**src/rtl/cross_bar_pkg.sv**
```systemverilog
// Shared types and width helpers for the cross-bar family (demux router, mux, arbiter).
package cross_bar_pkg;

  typedef enum logic [1:0] {
    IDLE  = 2'd0,
    ROUTE = 2'd1,
    DROP  = 2'd2
  } xbar_state_e;

  // Bits needed to index n items; never returns 0 so single-entry selects stay legal.
  function automatic int unsigned idx_width(input int unsigned n);
    return (n > 1) ? $clog2(n) : 1;
  endfunction

  // Bits needed to hold the value n itself (e.g. an occupancy count 0..n).
  function automatic int unsigned cnt_width(input int unsigned n);
    return $clog2(n + 1);
  endfunction

endpackage

```
**src/rtl/cross_bar_fifo.sv**
```systemverilog
// First-word-fall-through FIFO; a write becomes visible on the output the following cycle.
module cross_bar_fifo
  import cross_bar_pkg::*;
#(
  parameter int unsigned WIDTH      = 33,
  parameter int unsigned ADDR_WIDTH = 5
) (
  input  logic             clk,
  input  logic             rst_n,
  input  logic [WIDTH-1:0] in_data_i,
  input  logic             in_valid_i,
  output logic             in_ready_o,
  output logic [WIDTH-1:0] out_data_o,
  output logic             out_valid_o,
  input  logic             out_ready_i
);

  localparam int unsigned DEPTH = 2 ** ADDR_WIDTH;

  logic [WIDTH-1:0]  mem_q [DEPTH];
  logic [ADDR_WIDTH:0] wr_ptr_q, wr_ptr_d;
  logic [ADDR_WIDTH:0] rd_ptr_q, rd_ptr_d;
  logic full, empty, push, pop;

  // Extra pointer MSB tells a full ring from an empty one.
  assign full  = (wr_ptr_q[ADDR_WIDTH] != rd_ptr_q[ADDR_WIDTH]) &&
                 (wr_ptr_q[ADDR_WIDTH-1:0] == rd_ptr_q[ADDR_WIDTH-1:0]);
  assign empty = (wr_ptr_q == rd_ptr_q);

  assign push = in_valid_i && !full;
  assign pop  = out_ready_i && !empty;

  assign in_ready_o  = !full;
  assign out_valid_o = !empty;
  assign out_data_o  = mem_q[rd_ptr_q[ADDR_WIDTH-1:0]];

  assign wr_ptr_d = push ? wr_ptr_q + 1'b1 : wr_ptr_q;
  assign rd_ptr_d = pop  ? rd_ptr_q + 1'b1 : rd_ptr_q;

  always_ff @(posedge clk) begin
    if (push) begin
      mem_q[wr_ptr_q[ADDR_WIDTH-1:0]] <= in_data_i;
    end
  end

  always_ff @(posedge clk or negedge rst_n) begin
    if (!rst_n) begin
      wr_ptr_q <= '0;
      rd_ptr_q <= '0;
    end else begin
      wr_ptr_q <= wr_ptr_d;
      rd_ptr_q <= rd_ptr_d;
    end
  end

endmodule

```
**src/rtl/cross_bar_demux_router.sv**
```systemverilog
// 1:N AXI-Stream packet demux: the header beat selects an output channel, each channel buffered by its own FIFO.
module cross_bar_demux_router
  import cross_bar_pkg::*;
#(
  parameter int unsigned DATA_WIDTH      = 32,
  parameter int unsigned CHANNEL_NO      = 4,
  parameter int unsigned DEST_WIDTH      = 2,
  parameter int unsigned DEST_LSB        = 0,
  parameter int unsigned HDR_STRIP       = 0,
  parameter int unsigned FIFO_ADDR_WIDTH = 5,
  parameter int unsigned CNT_WIDTH       = 16
) (
  input  logic                                 aclk,
  input  logic                                 aresetn,
  input  logic [DATA_WIDTH-1:0]                s_axis_tdata,
  input  logic                                 s_axis_tvalid,
  input  logic                                 s_axis_tlast,
  output logic                                 s_axis_tready,
  output logic [CHANNEL_NO-1:0][DATA_WIDTH-1:0] m_axis_tdata,
  output logic [CHANNEL_NO-1:0]                m_axis_tvalid,
  output logic [CHANNEL_NO-1:0]                m_axis_tlast,
  input  logic [CHANNEL_NO-1:0]                m_axis_tready,
  output logic [CNT_WIDTH-1:0]                 drop_count,
  output logic                                 busy
);

  localparam logic [DEST_WIDTH:0] CH_LIMIT = (DEST_WIDTH + 1)'(CHANNEL_NO);
  localparam bit                  STRIP    = (HDR_STRIP != 0);

  xbar_state_e             state_q, state_d;
  logic [DEST_WIDTH-1:0]   sel_q, sel_d;
  logic [CNT_WIDTH-1:0]    drop_q, drop_d;
  logic                    ready_en_q;
  logic                    drop_inc;

  logic [DEST_WIDTH-1:0]   hdr_dest;
  logic                    dest_ok;
  logic                    in_valid;
  logic                    sel_ready;
  logic                    route_en;
  logic                    s_ready;

  logic [CHANNEL_NO-1:0]   sel_onehot;
  logic [CHANNEL_NO-1:0]   fifo_wvalid;
  logic [CHANNEL_NO-1:0]   fifo_wready;
  logic [DATA_WIDTH:0]     fifo_rdata [CHANNEL_NO];

  assign hdr_dest = s_axis_tdata[DEST_LSB +: DEST_WIDTH];
  assign dest_ok  = ({1'b0, hdr_dest} < CH_LIMIT);
  // Ingress is ignored for the first cycle after reset release.
  assign in_valid = s_axis_tvalid && ready_en_q;

  always_ff @(posedge aclk or negedge aresetn) begin
    if (!aresetn) begin
      state_q    <= IDLE;
      sel_q      <= '0;
      drop_q     <= '0;
      ready_en_q <= 1'b0;
    end else begin
      state_q    <= state_d;
      sel_q      <= sel_d;
      drop_q     <= drop_d;
      ready_en_q <= 1'b1;
    end
  end

  always_comb begin
    state_d  = state_q;
    sel_d    = sel_q;
    drop_inc = 1'b0;
    case (state_q)
      IDLE: begin
        if (in_valid) begin
          sel_d = hdr_dest;
          if (STRIP && s_axis_tlast) begin
            drop_inc = 1'b1;
          end else begin
            state_d = dest_ok ? ROUTE : DROP;
          end
        end
      end
      ROUTE: begin
        if (in_valid && sel_ready && s_axis_tlast) begin
          state_d = IDLE;
        end
      end
      DROP: begin
        if (in_valid && s_axis_tlast) begin
          state_d  = IDLE;
          drop_inc = 1'b1;
        end
      end
      default: state_d = IDLE;
    endcase
  end

  always_comb begin
    s_ready  = 1'b0;
    route_en = 1'b0;
    case (state_q)
      IDLE:  s_ready = ready_en_q && STRIP;
      ROUTE: begin
        s_ready  = ready_en_q && sel_ready;
        route_en = ready_en_q;
      end
      DROP:  s_ready = ready_en_q;
      default: s_ready = 1'b0;
    endcase
  end

  assign drop_d = (drop_inc && (drop_q != {CNT_WIDTH{1'b1}})) ? drop_q + 1'b1 : drop_q;

  assign s_axis_tready = s_ready;
  assign drop_count    = drop_q;
  assign busy          = (state_q != IDLE);

  // Only the selected FIFO sees valid/last; data is broadcast to all of them.
  for (genvar gi = 0; gi < CHANNEL_NO; gi++) begin : g_ch
    assign sel_onehot[gi]  = (sel_q == DEST_WIDTH'(gi));
    assign fifo_wvalid[gi] = route_en && s_axis_tvalid && sel_onehot[gi];

    cross_bar_fifo #(
      .WIDTH     (DATA_WIDTH + 1),
      .ADDR_WIDTH(FIFO_ADDR_WIDTH)
    ) u_fifo (
      .clk        (aclk),
      .rst_n      (aresetn),
      .in_data_i  ({s_axis_tlast && fifo_wvalid[gi], s_axis_tdata}),
      .in_valid_i (fifo_wvalid[gi]),
      .in_ready_o (fifo_wready[gi]),
      .out_data_o (fifo_rdata[gi]),
      .out_valid_o(m_axis_tvalid[gi]),
      .out_ready_i(m_axis_tready[gi])
    );

    assign m_axis_tdata[gi] = fifo_rdata[gi][DATA_WIDTH-1:0];
    assign m_axis_tlast[gi] = fifo_rdata[gi][DATA_WIDTH];
  end

  assign sel_ready = |(fifo_wready & sel_onehot);

endmodule

```
**config.mk**
```make
export PLATFORM = ihp-sg13g2
export DESIGN_NAME = cross_bar_demux_router
export DESIGN_NICKNAME = d
export VERILOG_FILES = /design/src/rtl/cross_bar_pkg.sv /design/src/rtl/cross_bar_fifo.sv /design/src/rtl/cross_bar_demux_router.sv
export SDC_FILE = /design/constraint.sdc
export NUM_CORES = 2
export LEC_CHECK = 0
export BUFFER_PORTS_ARGS = -buffer_cell sg13g2_buf_2
export CAP_MARGIN = 20
export CORE_ASPECT_RATIO = 1.75
export CORE_UTILIZATION = 60
export CTS_BUF_LIST = sg13g2_buf_4 sg13g2_buf_8
export DETAILED_ROUTE_END_ITERATION = 6
export HOLD_SLACK_MARGIN = 0.05
export PLACE_DENSITY_LB_ADDON = 0.08
export SLEW_MARGIN = 20
export SYNTH_ARGS = -nofsm -noshare
export SYNTH_HDL_FRONTEND = slang
export SYNTH_MEMORY_MAX_BITS = 65536
export SYNTH_SLANG_ARGS = --single-unit
```
**constraint.sdc**
```tcl
create_clock -name aclk -period 4.6 [get_ports aclk]
set_input_delay 0.69 -clock aclk [delete_from_list [all_inputs] [get_ports aclk]]
set_output_delay 0.69 -clock aclk [all_outputs]
set_load 0.01 [all_outputs]
```
==> results.md <==
* Seq pwr share at 56.4%
* Max cap viols at 0
* P_sw at 0.0197 W
* Main synth FF type: dfrbpq_1
* Die ar. at 664000 um^2
* Max-fanout violation count at 14
* Pleak at 14900 nW
* Largest net degree at the start of global routing at 17
* Vias in the first global route at 120000
* RSZ-0062 raised after global routing: no
* Top-count cell post-synth: mux2_1
* Fmax at 262 MHz
* Post-route ant nets at 0
* Total power at 0.103 W
* Post-CTS sizing at 0
* Die span in y at 1.06 mm
* Slew @ Worst Pin at 1.05 ns
* Port Buffers at 177
* Total clock sinks at 4276
* Average wire per standard cell at 38.7 um
* Detailed Route Iter0 Violations at 6008
* Slew margin rel. at 58.0%
* Register area at 209000 um^2
* Crit path largest cell delay at 0.45 ns
* Horiz. Die Dim at 623 um
* Syn Inst Count at 12000
* Sequential share of the synthesized area at 57.6%
* Period minus WS final at 3.82 ns
* DRT Pass-1 Iters at 5
* Fin. Hold Viols at 0
* Most instantiated cells after synthesis: mux2_1 (4326), dfrbpq_1 (4276), mux4_1 (1257)
* Worst Path Max Fanout at 8
* Initial antenna violation count at 10
* Top cell type's share of synthesized area at 57.6%
* Residual DRC count at 0
* Routed wl Metal4 at 20.6 mm
* Synth warn at 1
* Cts-stage hold buffer count at 0
* Pwr dens at 254 nW/um^2
* Total Routed Length at 683 mm
* Hold Crit Depth at 2
* FF+latch count, synth at 4276
* # Taps at 0
* Avg Cell Area, Syn at 30.4 um^2
* Reg2Reg Depth at 9
* Internal at 0.0837 W
* IR drop worst, VDD at 6.23 mV
* Fin crit share at 83.0%
* First-pass GRT wire length at 1000 mm
* CP Data Arrival Time at 3.13 ns
* HP Start: m_axis_tready[1]
* Post-CTS setup buffer count at 0
* Reg-to-Reg Start: state_q[0]
* Worst-skew pair later-pin latency at 0.60 ns
* Setup Skew at 0.0244 ns
* CTS tree: done
* Crit path launch type: flip-flop
* Violated checks: max-fanout violations
* Worst path cell trace: buf_1 -> buf_1 -> buf_1 -> buf_1 -> mux4_1 -> mux4_1 -> mux2_1 -> buf_2
* Number of fill cells at 25300
* Hold Path Sink: g_ch[1].u_fifo.rd_ptr_q[0]
* Synth area leaders: dfrbpq_1 (58%), mux2_1 (22%), mux4_1 (13%)
* Largest area contributor in the netlist: dfrbpq_1
* Wl on Metal2 at 428 mm
* Via count at 112000
* Post-Route Setup TNS at 0 ns
* Switching share of total power at 19.1%
* Setup violators final at 0
* Row cnt at 272
* Status: finished with violations
* CTS max path bufs at 4
* Number of buffers created by CTS at 672
* Reg2reg setup slack at 1.50 ns
* Slew Limit Fails at 0
* Most frequent CP cell: buf_1
* Netlist cell types at 42
* Total gr overflow at 0
* Area of the multi-input gates at 133000 um^2
* Via density at 6.34
* HPWL after detailed placement at 543 mm
* Combinational cell fraction of total power at 22.4%
* Clock power share at 21.2%
* Synth-to-layout area growth at 12.2%
* Core area at 605000 um^2
* H-tree depth at 7
* Reg2reg end: g_ch[0].u_fifo.mem_q[28][26]
* Clock Pin Slew Worst Setup and Hold Paths at 0.03 ns
* Mapped cell area at 364000 um^2
* HP Class: in2reg
* Final Wtd Congestion at 0.474
* Slowest-stage cell, CP: buf_1
* Top Ports at 194
* Utilization after layout at 67.5%
* Wire length on Metal3 at 234 mm
* CP Class: reg2out
* Crit. End Element: primary output
* Initial Util at 60.1%
* Layout cell share with drive strength beyond 1 at 6.66%
* Total GRT Usage at 12.8%
* Fin nets at 17600
* Clk root buf: buf_8
* Critical path required time at 3.91 ns
-- layout make-up --
type / count / share of cell area (%)
repair buffers: 2100 / 3.95
multi-input cells: 6194 / 32.6
diodes: 20 / 0.0267
clock inverters: 1 / 0.00267
clock buffers: 777 / 4.49
tie cells: 4241 / 7.54
inverters: 27 / 0.0374
flip-flops and latches: 4276 / 51.3
-- power by group through the flow --
stage	registers (W)	logic, W	clock network, W
after floorplan	0.0580	0.0195	0
after global placement	0.0586	0.0228	0
after detailed placement	0.0589	0.0231	0
after CTS	0.0584	0.0232	0.0219
after global routing	0.0586	0.0242	0.0233
final	0.0583	0.0232	0.0219
-- metrics by stage --
stage / hold WS [ns] / worst slack (ns) / std cells / area [um^2]
detailed placement: 0.276 / 0.860 / 16800 / 390000
global route: 0.0640 / 0.415 / 17600 / 408000
floorplan: 0.264 / 2.62 / 16200 / 394000
CTS: 0.0933 / 0.576 / 17600 / 408000
finish: 0.282 / 0.782 / 17600 / 408000
global placement: 0.274 / 0.908 / 16800 / 390000
-- worst max-delay path by stage --
stage | slack [ns] | end | from
2_1_floorplan | 2.62 | m_axis_tdata[10] | g_ch[0].u_fifo.rd_ptr_q[0]
3_3_place_gp | 0.91 | g_ch[0].u_fifo.mem_q[28][27] | s_axis_tvalid
3_5_place_dp | 0.86 | g_ch[0].u_fifo.mem_q[28][27] | s_axis_tvalid
4_1_cts | 0.58 | m_axis_tdata[15] | g_ch[0].u_fifo.rd_ptr_q[2]
5_1_grt | 0.41 | m_axis_tdata[15] | g_ch[0].u_fifo.rd_ptr_q[2]
6_report | 0.78 | m_axis_tdata[16] | g_ch[0].u_fifo.rd_ptr_q[0]
-- cells in the final DEF (no fill, tap or decap), types with 24 or more instances in the layout --
| master | synthesis | routed |
|---|---|---|
| buf_4 | 126 | 32 |
| a22oi_1 | 127 | 127 |
| xnor2_1 | 51 | 51 |
| nand3_1 | 30 | 30 |
| inv_1 | 24 | 24 |
| buf_8 | 350 | 780 |
| nor3_1 | 40 | 40 |
| nand2_1 | 29 | 29 |
| buf_1 | 725 | 1744 |
| mux2_1 | 4326 | 4326 |
| mux4_1 | 1257 | 1257 |
| a21oi_1 | 63 | 63 |
| nor2_1 | 42 | 42 |
| or2_1 | 34 | 34 |
| nand4_1 | 24 | 24 |
| nor4_1 | 24 | 24 |
| dfrbpq_1 | 4276 | 4276 |
| tiehi | 1 | 4225 |
| buf_2 | 185 | 321 |
-- sequential cells by signal, indices dropped and copies added, names as in the netlist --
name,count
ready_en_q,1
state_q,1
sel_q,2
g_ch.u_fifo.wr_ptr_q,24
g_ch.u_fifo.mem_q,4224
g_ch.u_fifo.rd_ptr_q,24
-- per-layer routing --
metal	global-route usage, %	share of wire [%]	up-vias
Metal1	-	-	56400
Metal2	36.8	63	53400
Metal3	15.8	34	1990
Metal4	0.587	3.0	12
Metal5	0	0.011	-
-- kinds of logic (layout without fill, tap and decap cells) --
kind of cell	count (synthesis)	after routing	share of synthesized area [%]
buffers and inverters	1498	2905	5.79
and+or+nand+nor	329	329	0.941
AOI/OAI and AO/OA	211	211	0.602
other	2	4261	0.00399
muxes	5583	5583	34.8
xor gates and xnor gates	71	71	0.283
DFF	4276	4276	57.6
-- critical path: cells and delay by family, from the launching register on --
| family | cells | cell delay, ns |
|---|---|---|
| mux | 3 | 0.66 |
| buf+inv | 5 | 1.64 |
| flops | 1 | 0.23 |
(Power assumes the default switching activity.)
